<file path="src/rtl/sram_array_ctrl_if.sv">
// Request/response bus between a bus-side master and the SRAM array controller.
interface sram_array_ctrl_if #(
  parameter int DW = 8,
  parameter int AW = 4
);
  logic          req_valid;
  logic          req_ready;
  logic          req_we;
  logic [AW-1:0] req_addr;
  logic [DW-1:0] req_wdata;
  logic          rsp_valid;
  logic [DW-1:0] rsp_rdata;

  modport master (
    output req_valid, req_we, req_addr, req_wdata,
    input  req_ready, rsp_valid, rsp_rdata
  );

  modport slave (
    input  req_valid, req_we, req_addr, req_wdata,
    output req_ready, rsp_valid, rsp_rdata
  );
endinterface

</file>
<file path="src/rtl/sram_array_ctrl.sv">
// Sequences row-select and write-enable waveforms for an array of SRAM latch
// cells from a single-word valid/ready request; every output is registered.
//   state   | meaning
//   IDLE    | ready for a request, array deselected
//   SETUP   | cell_din settling before any row is selected
//   ACCESS  | row selected; write pulse (WR_PULSE cycles) or 1-cycle read
//   RECOVER | row deselected, rsp_valid pulse
module sram_array_ctrl #(
  parameter int DW       = 8,
  parameter int AW       = 4,
  parameter int WR_PULSE = 2
) (
  input  logic                 clk,
  input  logic                 rst_n,
  sram_array_ctrl_if.slave     bus,
  output logic [2**AW-1:0]     cell_sel,
  output logic                 cell_rdwrt,
  output logic [DW-1:0]        cell_din,
  input  logic [DW-1:0]        cell_dout
);
  localparam int CW = (WR_PULSE > 1) ? $clog2(WR_PULSE) : 1;

  typedef enum logic [1:0] {IDLE, SETUP, ACCESS, RECOVER} state_t;

  state_t              state_q, state_d;
  logic                we_q, we_d;
  logic [AW-1:0]       addr_q, addr_d;
  logic [DW-1:0]       din_q, din_d;
  logic [CW-1:0]       cnt_q, cnt_d;
  logic [DW-1:0]       rdata_q, rdata_d;
  logic                ready_q, ready_d;
  logic                rsp_valid_q, rsp_valid_d;
  logic [2**AW-1:0]    sel_q, sel_d;
  logic                rdwrt_q, rdwrt_d;

  always_ff @(posedge clk) begin
    if (!rst_n) begin
      state_q     <= IDLE;
      we_q        <= 1'b0;
      addr_q      <= '0;
      din_q       <= '0;
      cnt_q       <= '0;
      rdata_q     <= '0;
      ready_q     <= 1'b1;
      rsp_valid_q <= 1'b0;
      sel_q       <= '0;
      rdwrt_q     <= 1'b1;
    end else begin
      state_q     <= state_d;
      we_q        <= we_d;
      addr_q      <= addr_d;
      din_q       <= din_d;
      cnt_q       <= cnt_d;
      rdata_q     <= rdata_d;
      ready_q     <= ready_d;
      rsp_valid_q <= rsp_valid_d;
      sel_q       <= sel_d;
      rdwrt_q     <= rdwrt_d;
    end
  end

  always_comb begin
    state_d = state_q;
    we_d    = we_q;
    addr_d  = addr_q;
    din_d   = din_q;
    cnt_d   = cnt_q;
    rdata_d = rdata_q;
    case (state_q)
      IDLE: begin
        if (bus.req_valid && ready_q) begin
          we_d   = bus.req_we;
          addr_d = bus.req_addr;
          if (bus.req_we) din_d = bus.req_wdata;
          state_d = SETUP;
        end
      end
      SETUP: begin
        cnt_d   = CW'(WR_PULSE - 1);
        state_d = ACCESS;
      end
      ACCESS: begin
        if (we_q) begin
          // write pulse length is a down-counter to terminal count zero
          if (cnt_q == '0) state_d = RECOVER;
          else             cnt_d   = cnt_q - CW'(1);
        end else begin
          rdata_d = cell_dout;
          state_d = RECOVER;
        end
      end
      RECOVER: state_d = IDLE;
      default: state_d = IDLE;
    endcase

    // outputs are decoded from the next state so they register in step with it
    ready_d     = (state_d == IDLE);
    rsp_valid_d = (state_d == RECOVER);
    rdwrt_d     = !((state_d == ACCESS) && we_d);
    sel_d       = '0;
    if (state_d == ACCESS) sel_d[addr_d] = 1'b1;
  end

  assign bus.req_ready = ready_q;
  assign bus.rsp_valid = rsp_valid_q;
  assign bus.rsp_rdata = rdata_q;
  assign cell_sel      = sel_q;
  assign cell_rdwrt    = rdwrt_q;
  assign cell_din      = din_q;
endmodule

</file>
<file path="src/flat_wrapper.sv">
// flat-port wrapper written by rule: the top's interface ports become plain ports
module sram_array_ctrl_flat 
#(
  parameter int DW       = 8,
  parameter int AW       = 4,
  parameter int WR_PULSE = 2
)
  (clk, rst_n, cell_sel, cell_rdwrt, cell_din, cell_dout, bus_req_valid, bus_req_we, bus_req_addr, bus_req_wdata, bus_req_ready, bus_rsp_valid, bus_rsp_rdata);
  sram_array_ctrl_if #(.DW(DW), .AW(AW)) bus_i ();
  input  logic clk;
  input  logic rst_n;
  output logic [2**AW-1:0] cell_sel;
  output logic cell_rdwrt;
  output logic [DW-1:0] cell_din;
  input  logic [DW-1:0] cell_dout;
  input wire logic [$bits(bus_i.req_valid)-1:0] bus_req_valid;
  input wire logic [$bits(bus_i.req_we)-1:0] bus_req_we;
  input wire logic [$bits(bus_i.req_addr)-1:0] bus_req_addr;
  input wire logic [$bits(bus_i.req_wdata)-1:0] bus_req_wdata;
  output wire logic [$bits(bus_i.req_ready)-1:0] bus_req_ready;
  output wire logic [$bits(bus_i.rsp_valid)-1:0] bus_rsp_valid;
  output wire logic [$bits(bus_i.rsp_rdata)-1:0] bus_rsp_rdata;
  assign bus_i.req_valid = bus_req_valid;
  assign bus_i.req_we = bus_req_we;
  assign bus_i.req_addr = bus_req_addr;
  assign bus_i.req_wdata = bus_req_wdata;
  assign bus_req_ready = bus_i.req_ready;
  assign bus_rsp_valid = bus_i.rsp_valid;
  assign bus_rsp_rdata = bus_i.rsp_rdata;
  sram_array_ctrl #(.DW(DW), .AW(AW), .WR_PULSE(WR_PULSE)) u_core (.clk(clk), .rst_n(rst_n), .bus(bus_i), .cell_sel(cell_sel), .cell_rdwrt(cell_rdwrt), .cell_din(cell_din), .cell_dout(cell_dout));
endmodule
</file>
<file path="config.mk">
export PLATFORM = asap7
export DESIGN_NAME = sram_array_ctrl_flat
export DESIGN_NICKNAME = d
export VERILOG_FILES = /design/src/rtl/sram_array_ctrl_if.sv /design/src/rtl/sram_array_ctrl.sv /design/src/flat_wrapper.sv
export SDC_FILE = /design/constraint.sdc
export NUM_CORES = 1
export LEC_CHECK = 0
export BUFFER_PORTS_ARGS = -buffer_cell BUFx2_ASAP7_75t_R
export CORE_MARGIN = 2
export CORE_UTILIZATION = 52
export CORNER = TC
export CTS_CLUSTER_DIAMETER = 40
export CTS_CLUSTER_SIZE = 28
export DETAILED_ROUTE_END_ITERATION = 12
export PLACE_DENSITY = 0.81
export RECOVER_POWER = 25
export SYNTH_ARGS = -nofsm -noshare
export SYNTH_HDL_FRONTEND = slang
export SYNTH_SLANG_ARGS = --single-unit
</file>
<file path="constraint.sdc">
# times in ps, capacitances in fF
create_clock -name clk -period 275 [get_ports clk]
set_input_delay 41.25 -clock clk [delete_from_list [all_inputs] [get_ports clk]]
set_output_delay 41.25 -clock clk [all_outputs]
set_load 2 [all_outputs]
</file>
Word-level counts from Yosys, hierarchy flattened
Index checks and enable logic that the tools add are counted.

operators by class
  bitwise logic cells = 1
  multiplexer cells = 13
  reduce and logical (&&, ||, !) cells = 11
  eq/ne operators = 6
  order comparisons = 2
  add/subtract/negate cells = 1

operators with widths
  kind                                                                                 number
  2-bit == test, second input constant                                                 4
  4-bit 2-to-1 mux                                                                     2
  2-bit case mux with 4 select lines                                                   1
  2-bit 2-to-1 mux                                                                     3
  2-bit AND reduction                                                                  3
  4-bit by 5-bit less-than comparator with 1-bit output, second input constant         1
  1-bit 2-to-1 mux                                                                     5
  1-bit demux with 4-bit select                                                        1
  4-bit by 1-bit greater-or-equal comparator with 1-bit output, second input constant  1
  2-bit zero test                                                                      2
  1-bit logical AND                                                                    3
  3-bit AND reduction                                                                  1
  2-bit by 1-bit == test with 1-bit output, second input constant                      1
  2-bit by 1-bit != test with 1-bit output, second input constant                      1
  1-bit case mux with 2 select lines                                                   1
  2-bit nonzero test                                                                   1
  1-bit zero test                                                                      1
  1-bit inverter                                                                       1
  1-bit subtractor, second input constant                                              1

word-level totals
  output and inout port bits = 35
  register bits after elaboration = 43

Longest topological paths before layout
Gate-level depths: netlist (run 1).

  word-level depth = 7
  depth in mapped cells = 6

Least setup slack after synthesis (run 1)
Ideal clock, no wire load.

  kind = register to register
  start = reg u_core.state_q[1]
  end = reg u_core.din_q[7] (netlist: u_core.cell_din[7])
  setup time = 20.1 ps
  required time = 254.9 ps
  slack = 45.1 ps
  period minus slack after synthesis = 229.9 ps
  data arrival time = 209.7 ps
  cell stages (with the launch flop) = 7
  cells stage by stage = DFFHQNx1 > NAND2x2 > OR4x1 > BUFx6f > BUFx6f > NAND2x1 > OA211x2

between the ends
  word-level cells in the longest chain between the ends = 2

RTL lines
  item                                  line                   RTL
  from (decl)                           sram_array_ctrl.sv:25  state_t state_q, state_d;
  from (signal assigned)                sram_array_ctrl.sv:49  state_q <= state_d;
  2-bit zero test                       sram_array_ctrl.sv:69  case (state_q)
  3-bit AND reduction (no source line)  n/a
  to (signal assigned)                  sram_array_ctrl.sv:52  din_q <= din_d;
  to (decl)                             sram_array_ctrl.sv:28  logic [DW-1:0] din_q, din_d;

Every way passes these cells.
A chain may end at the register's enable or synchronous reset.

Final worst setup path (run 1)
  start = reg u_core.state_q[1]
  end = reg u_core.sel_q[1] (netlist: u_core.cell_sel[1])

between the ends
  word-level cells in the longest chain between the ends = 6
  elaborated cells between the ends (all ways) = 16
  classes of those cells = order compare (2); eq/ne (4); mux (7); reduce/logical (3)

RTL lines
  item                                                                                                                                                         line                    RTL
  2-bit zero test                                                                                                                                              sram_array_ctrl.sv:69
  4-bit 2-to-1 mux                                                                                                                                             sram_array_ctrl.sv:69
  4-bit by 5-bit less-than comparator with 1-bit output (not written as such) or 4-bit by 1-bit greater-or-equal comparator with 1-bit output (tied branches)  sram_array_ctrl.sv:101  if (state_d == ACCESS) sel_d[addr_d] = 1'b1;
  1-bit logical AND (not written as such)                                                                                                                      sram_array_ctrl.sv:101
  1-bit 2-to-1 mux (not written as such)                                                                                                                       sram_array_ctrl.sv:101
  1-bit demux with 4-bit select                                                                                                                                sram_array_ctrl.sv:101
  to (signal assigned)                                                                                                                                         sram_array_ctrl.sv:57   sel_q <= sel_d;
  to (decl)                                                                                                                                                    sram_array_ctrl.sv:33   logic [2**AW-1:0] sel_q, sel_d;

Several ways; a longest one is shown, not always the timed one.

==> reports/results.tsv, run 1 <==
stage	metric	value	unit
final_layout	regArea	12.5	um2
clocking	clk_pin_slew	37	ps
final_layout	final_nets	283	
sta	setup_viol	0	
logic_synthesis	synth-xor-area-share	0	%
floorplanning	core.rowCount	25	
worst_setup_path	r2r_slack	31	ps
power_and_ir_drop	total_power	0.000441	W
logic_synthesis	synth_cell_types	22	
sta	hold_viol	0	
logic_synthesis	synth_top_area_share	49.3	%
worst_setup_path	worstSetupStartpointType	flop	
place	hpwl	408	um
logic_synthesis	synth_area	25.4	um2
final_layout	diodes	0	
logic_synthesis	yosys_warnings	1	
global_route	overflow	0	
clocking	ctsResizeCount	0	
clocking	insertion_delay	53	ps
global_route	track_usage	5.18	%
sta	fin_tns_setup	0	ps
logic_synthesis	synth_most_common_cell	INVx1	
detailed_routing	firstDrtPassIters	4	
run	cap_violations	0	
worst_setup_path	endpoint_kind	flop	
final_layout	fin_cells	309	
sta	clock-skew-final	4.87	ps
worst_setup_path	cp_data_arrival_time	286	ps
clocking	cts_sinks	43	
sta	period_share	88.9	%
floorplanning	start_util	54.5	%
clocking	post-cts-setup-buffers	0	
detailed_routing	drc_errors	0	
floorplanning	core-area	46.7	um2
final_layout	drive_gt1_share	44.4	%
worst_setup_path	worst-setup-path-type	flop to flop	
logic_synthesis	syn_avg_cell_area	0.128	um2
power_and_ir_drop	p_per_area	14100	nW/um2
logic_synthesis	async_flop_share	0	%
logic_synthesis	synthCells	198	
detailed_routing	wl	499	um
place	io_buffers	58	
run_status	status	completed	
clocking	cts.htree.levels	2	
place	dp_cells	302	
clocking	cts_tree	built	
global_route	grt_pass1_vias	1751	
clocking	cts_hold_buf	0	
power_and_ir_drop	worst_ir_drop_vdd	0.00264	V
logic_synthesis	synth_area_leaders	DFFHQNx1 (49%), OA211x2 (9.6%), INVx1 (7.9%), AND3x1 (6.2%), NAND2x1 (4.5%)	
final_layout	final_util	66.9	%
detailed_routing	wl_per_cell	1.61	um
sta	fmax	4.09	GHz
logic_synthesis	synth-simple-area-share	24.2	%
floorplanning	die_w	11.0	um
worst_setup_path	cp.required	316	ps
global_route	grt_max_degree	27	
floorplanning	die_area	121	um2
sta	slew_headroom	68.1	%
worst_setup_path	path_max_fanout	14	
logic_synthesis	synth.net_count	222	
floorplanning	ios	59	
logic_synthesis	synth_comb_area_leader	simple AND/OR/NAND/NOR gates	
clocking	cts-root-buf	BUFx2	
sta	maxSlewViolCount	0	
clocking	cts-buffers-inserted	5	
logic_synthesis	synth-seq-cells	43	
floorplanning	die_h	11.0	um
final_layout	synthToLayoutAreaGrowth	22.9	%
final_layout	multi_input_area	10.1	um2
logic_synthesis	synth_common_cells	INVx1 (46), DFFHQNx1 (43), OA211x2 (21), AND3x1 (18), NAND2x1 (13)	
place	routabilityCongestion	0.500	
logic_synthesis	seq_area_frac_synth	49.3	%
logic_synthesis	synth_compound_area_share	15.5	%
final_layout	fillers	293	
min_path	hold_path.class	input pin to flop	
global_route	grt_pass1_wl	819	um
sta	rsz0062_at_grt	no	
logic_synthesis	synth-adder-area-share	0	%
logic_synthesis	yosys_most_used_dff	DFFHQNx1	
power_and_ir_drop	p_leak	28.5	nW
detailed_routing	final_antenna_net_count	0	
detailed_routing	drt_iter0_drc	55	
detailed_routing	avgViaCountPerCell	5.93	
logic_synthesis	yosys.area.top_type	DFFHQNx1	
sta	worst_pin_slew	102	ps
detailed_routing	vias	1831	
sta	min_period	244	ps
clocking	clock_path_buffers	2	
-- critical path, cell delays in order, from the launching register on --
cell and delay [ps]:
DFFHQNx1 80, NAND2x2 24, OR3x1 60, AO21x1 39, AND3x1 29
-- cell families (layout without fill, tap and decap cells) --
kind of cell           count (synthesis)  after routing
AO/OA/AOI/OAI                         36             36
AND/OR/NAND/NOR                       66             66
buffers and inverters                 53            114
flip-flops                            43             43
-- final timing paths --
path | endpoint | depth (start not counted) | from
max | u_core.cell_sel[1] | 4 | u_core.state_q[1]
min | u_core.cell_din[3] | 2 | bus_req_wdata[3]
max reg2reg | u_core.cell_sel[1] | 4 | u_core.state_q[1]
min reg2reg | u_core.cell_rdwrt | 2 | u_core.we_q
-- registers in the layout, indices dropped and copies added, names as in the netlist, 2 cells and up --
register,flops
u_core.bus.rsp_rdata,8
u_core.addr_q,4
u_core.cell_sel,16
u_core.state_q,2
u_core.cell_din,8
-- where the power goes --
part / switching, W / internal, W / total [W]
sequential: 0.0000149 / 0.000213 / 0.000228
clock: 0.0000557 / 0.0000404 / 0.0000961
combinational: 0.0000608 / 0.0000559 / 0.000117
total: 0.000131 / 0.000309 / 0.000441
-- stage by stage --
step	hold WS [ps]	setup WS (ps)	cell area [um2]
after detailed placement	75.8	33.3	30.5
after CTS	11.4	31.5	31.2
after global placement	75.8	35.7	30.5
after global routing	7.38	19.6	31.2
after floorplan	46.2	45.1	25.4
final	12.8	30.6	31.2
-- routing by layer --
layer,part of all wire (%),GRT usage [%],routed length (um)
M7,0,0,0
M6,0,0,0
M5,7.6,2.70,38
M4,11,2.99,55
M3,46,10.1,231
M2,35,9.60,174
-- cell usage in the layout (no fill, tap or decap) --
cell	n
BUFx2	63
INVx1	46
DFFHQNx1	43
OA211x2	21
AND3x1	18
NAND2x1	13
OR2x2	10
AND2x2	9
AO21x1	7
AND5x1	6
OA21x2	4
OAI21x1	3
OR3x1	2
NOR2x1	2
OR5x1	2
BUFx3	2
INVx2	1
NAND2x2	1
AND4x2	1
OR4x1	1
AOI21x1	1
OR2x4	1
BUFx4f	1
BUFx10	1
-- layout make-up --
cell class	instances	share of cell area [%]
Inverter	47	6.63
Timing Repair Buffer	60	14.1
Multi-Input combinational cell	102	32.3
Clock buffer	7	2.19
Tap cell	50	4.67
Sequential cell	43	40.1
No activity file was read; power rests on OpenSTA's default activity.
==> run 2: changes to the inputs <==
--- a/config.mk
+++ b/config.mk
@@ -6,6 +6,7 @@
 export NUM_CORES = 1
 export LEC_CHECK = 0
 export BUFFER_PORTS_ARGS = -buffer_cell BUFx2_ASAP7_75t_R
+export CORE_ASPECT_RATIO = 1.2
 export CORE_MARGIN = 2
 export CORE_UTILIZATION = 52
 export CORNER = TC
==> run 2 against run 1 <==
Highest routed layer unchanged. Register-to-register slack worse by 4 ps. Combinational power hardly changed. Design area is 0.33% higher. Worst setup slack worse by 4.2 ps. Largest cell class unchanged. Die area is 0.19% higher. Sequential power hardly changed. Non-clock buffer count stayed put. Core utilization is 1.1 points higher.
==> reports/results.tsv, run 2 (synthesis results as in run 1) <==
stage	metric	value	unit	change
global_route	grt_pass1_vias	1749		was 1751
floorplanning	die_h	11.7	um	was 11.0 um
clocking	cts.htree.levels	2		unchanged
clocking	cts-root-buf	BUFx2		unchanged
sta	fin_tns_setup	0	ps	unchanged
sta	setup_viol	0		unchanged
floorplanning	core.rowCount	27		was 25
final_layout	fin_area	31.3	um2	was 31.2 um2
min_path	hold_start	bus_req_wdata[6]		was bus_req_wdata[3]
power_and_ir_drop	combPwrFrac	26.8	%	was 26.5%
detailed_routing	vias	1796		was 1831
worst_setup_path	rr_worst_depth	4		unchanged
final_layout	drive_gt1_share	44.6	%	was 44.4%
final_layout	layout_commonest_cell	BUFx2		unchanged
sta	clock-skew-final	5.00	ps	was 4.87 ps
detailed_routing	routedLengthm2	177	um	was 174 um
power_and_ir_drop	p_leak	28.4	nW	was 28.5 nW
power_and_ir_drop	p_sw_share	30.3	%	was 29.8%
floorplanning	die_area	121	um2	about the same
worst_setup_path	r2r_slack	26	ps	was 31 ps
final_layout	diodes	0		unchanged
min_path	hold_path_depth	2		unchanged
min_path	hold_path.class	input pin to flop		unchanged
clocking	cts_sinks	43		unchanged
final_layout	final_nets	283		unchanged
floorplanning	die_w	10.4	um	was 11.0 um
clocking	ctsResizeCount	0		unchanged
final_layout	synthToLayoutAreaGrowth	23.3	%	was 22.9%
global_route	grt_pass1_wl	811	um	was 819 um
detailed_routing	drt_iter0_drc	102		was 55
clocking	cts_hold_buf	0		unchanged
clocking	insertion_delay	54	ps	was 53 ps
worst_setup_path	endpoint_kind	flop		unchanged
worst_setup_path	r2r-start	u_core.state_q[1]		unchanged
clocking	cts-buffers-inserted	5		unchanged
sta	hold_viol	0		unchanged
run_status	status	completed		unchanged
floorplanning	start_util	55.2	%	was 54.5%
detailed_routing	wl	491	um	was 499 um
place	routabilityCongestion	0.516		was 0.500
power_and_ir_drop	seq_power_share	52.1	%	was 51.7%
global_route	track_usage	5.15	%	was 5.18%
worst_setup_path	path_max_fanout	14		unchanged
floorplanning	core-area	46.1	um2	was 46.7 um2
sta	min_period	249	ps	was 244 ps
sta	worst_pin_slew	104	ps	was 102 ps
sta	maxSlewViolCount	0		unchanged
sta	slew_headroom	67.6	%	was 68.1%
sta	fmax	4.02	GHz	was 4.09 GHz
worst_setup_path	cp_data_arrival_time	290	ps	was 286 ps
power_and_ir_drop	p_sw	0.000132	W	was 0.000131 W
worst_setup_path	r2r-end	u_core.cell_sel[8]		was u_core.cell_sel[1]
power_and_ir_drop	clock_power_share	21.1	%	was 21.8%
detailed_routing	firstDrtPassIters	2		was 4
detailed_routing	wl_per_cell	1.56	um	was 1.61 um
worst_setup_path	worst-setup-path-type	flop to flop		unchanged
power_and_ir_drop	p_per_area	13900	nW/um2	was 14100 nW/um2
clocking	post-cts-setup-buffers	0		unchanged
detailed_routing	top_layer	M5		unchanged
run	cap_violations	0		unchanged
detailed_routing	avgViaCountPerCell	5.72		was 5.93
clocking	clk_pin_slew	37	ps	about the same
sta	rsz0062_at_grt	no		unchanged
floorplanning	ios	59		unchanged
detailed_routing	m3_wirelength	220	um	was 231 um
worst_setup_path	worstSetupStartpointType	flop		unchanged
place	place_area	30.7	um2	was 30.5 um2
place	io_buffers	58		unchanged
detailed_routing	drc_errors	0		unchanged
power_and_ir_drop	p_int	0.000304	W	was 0.000309 W
final_layout	layout_common_cells	BUFx2 (64), INVx1 (46), DFFHQNx1 (43)		was BUFx2 (63), INVx1 (46), DFFHQNx1 (43)
global_route	overflow	0		unchanged
detailed_routing	final_antenna_net_count	0		unchanged
place	hpwl	395	um	was 408 um
clocking	clock_path_buffers	2		unchanged
min_path	holdPathEnd	u_core.cell_din[6]		was u_core.cell_din[3]
power_and_ir_drop	worst_ir_drop_vdd	0.00256	V	was 0.00264 V
detailed_routing	wl_m4	54	um	was 55 um
worst_setup_path	cp.required	316	ps	about the same
sta	period_share	90.4	%	was 88.9%
final_layout	largest_register_ff_count	16		unchanged
global_route	grt_max_degree	27		unchanged
clocking	cts_tree	built		unchanged
[run 2: power groups by stage]
stage	clock network [W]	registers (W)	logic (W)
after floorplan	0	0.000235	0.0000947
after global placement	0	0.000236	0.000116
after detailed placement	0	0.000236	0.000117
after CTS	0.0000928	0.000227	0.000118
after global routing	0.0000984	0.000229	0.000124
final	0.0000920	0.000227	0.000117
[run 2: final cells by class]
class	count	area, um2
clock buffer	8	0.671
fill	274	14.7
inverter	47	2.07
multi-input combinational	102	10.1
sequential	43	12.5
tap	54	1.57
timing repair buffer	60	4.40
[run 2: worst max-delay path, cell delays in order (launching register included)]
cell	delay, ps
DFFHQNx1	81
NAND2x2	24
OR3x1	61
AO21x1	38
AND3x1	29
[run 2: worst max path at each step]
| stage | cells past startpoint | start | endpoint |
|---|---|---|---|
| finish | 4 | u_core.state_q[1] | u_core.cell_sel[8] |
| floorplan | 6 | u_core.state_q[1] | u_core.cell_din[7] |
| CTS | 4 | u_core.state_q[1] | u_core.cell_sel[1] |
| global placement | 4 | u_core.state_q[1] | u_core.cell_sel[5] |
| global route | 4 | u_core.state_q[1] | u_core.cell_sel[8] |
| detailed placement | 4 | u_core.state_q[1] | u_core.cell_sel[15] |
[run 2: metrics by stage]
step           hold WS [ps]  total power (W)  utilization, %  std cells  setup WS (ps)
3_3_place_gp           75.4         0.000352            66.6        306           35.9
6_report               12.4         0.000436            68.0        314           26.4
4_1_cts                11.5         0.000438            68.0        314           28.0
5_1_grt                7.46         0.000451            68.0        314           14.3
3_5_place_dp           75.7         0.000353            66.6        306           32.4
2_1_floorplan          46.2         0.000329               -        198           45.1
[run 2: per-layer routing]
layer | up-vias | track usage, %
M3 | 116 | 9.77
M1 | 767 | -
M7 | - | 0
M5 | 0 | 2.93
M4 | 41 | 3.09
M6 | 0 | 0
M2 | 872 | 9.57
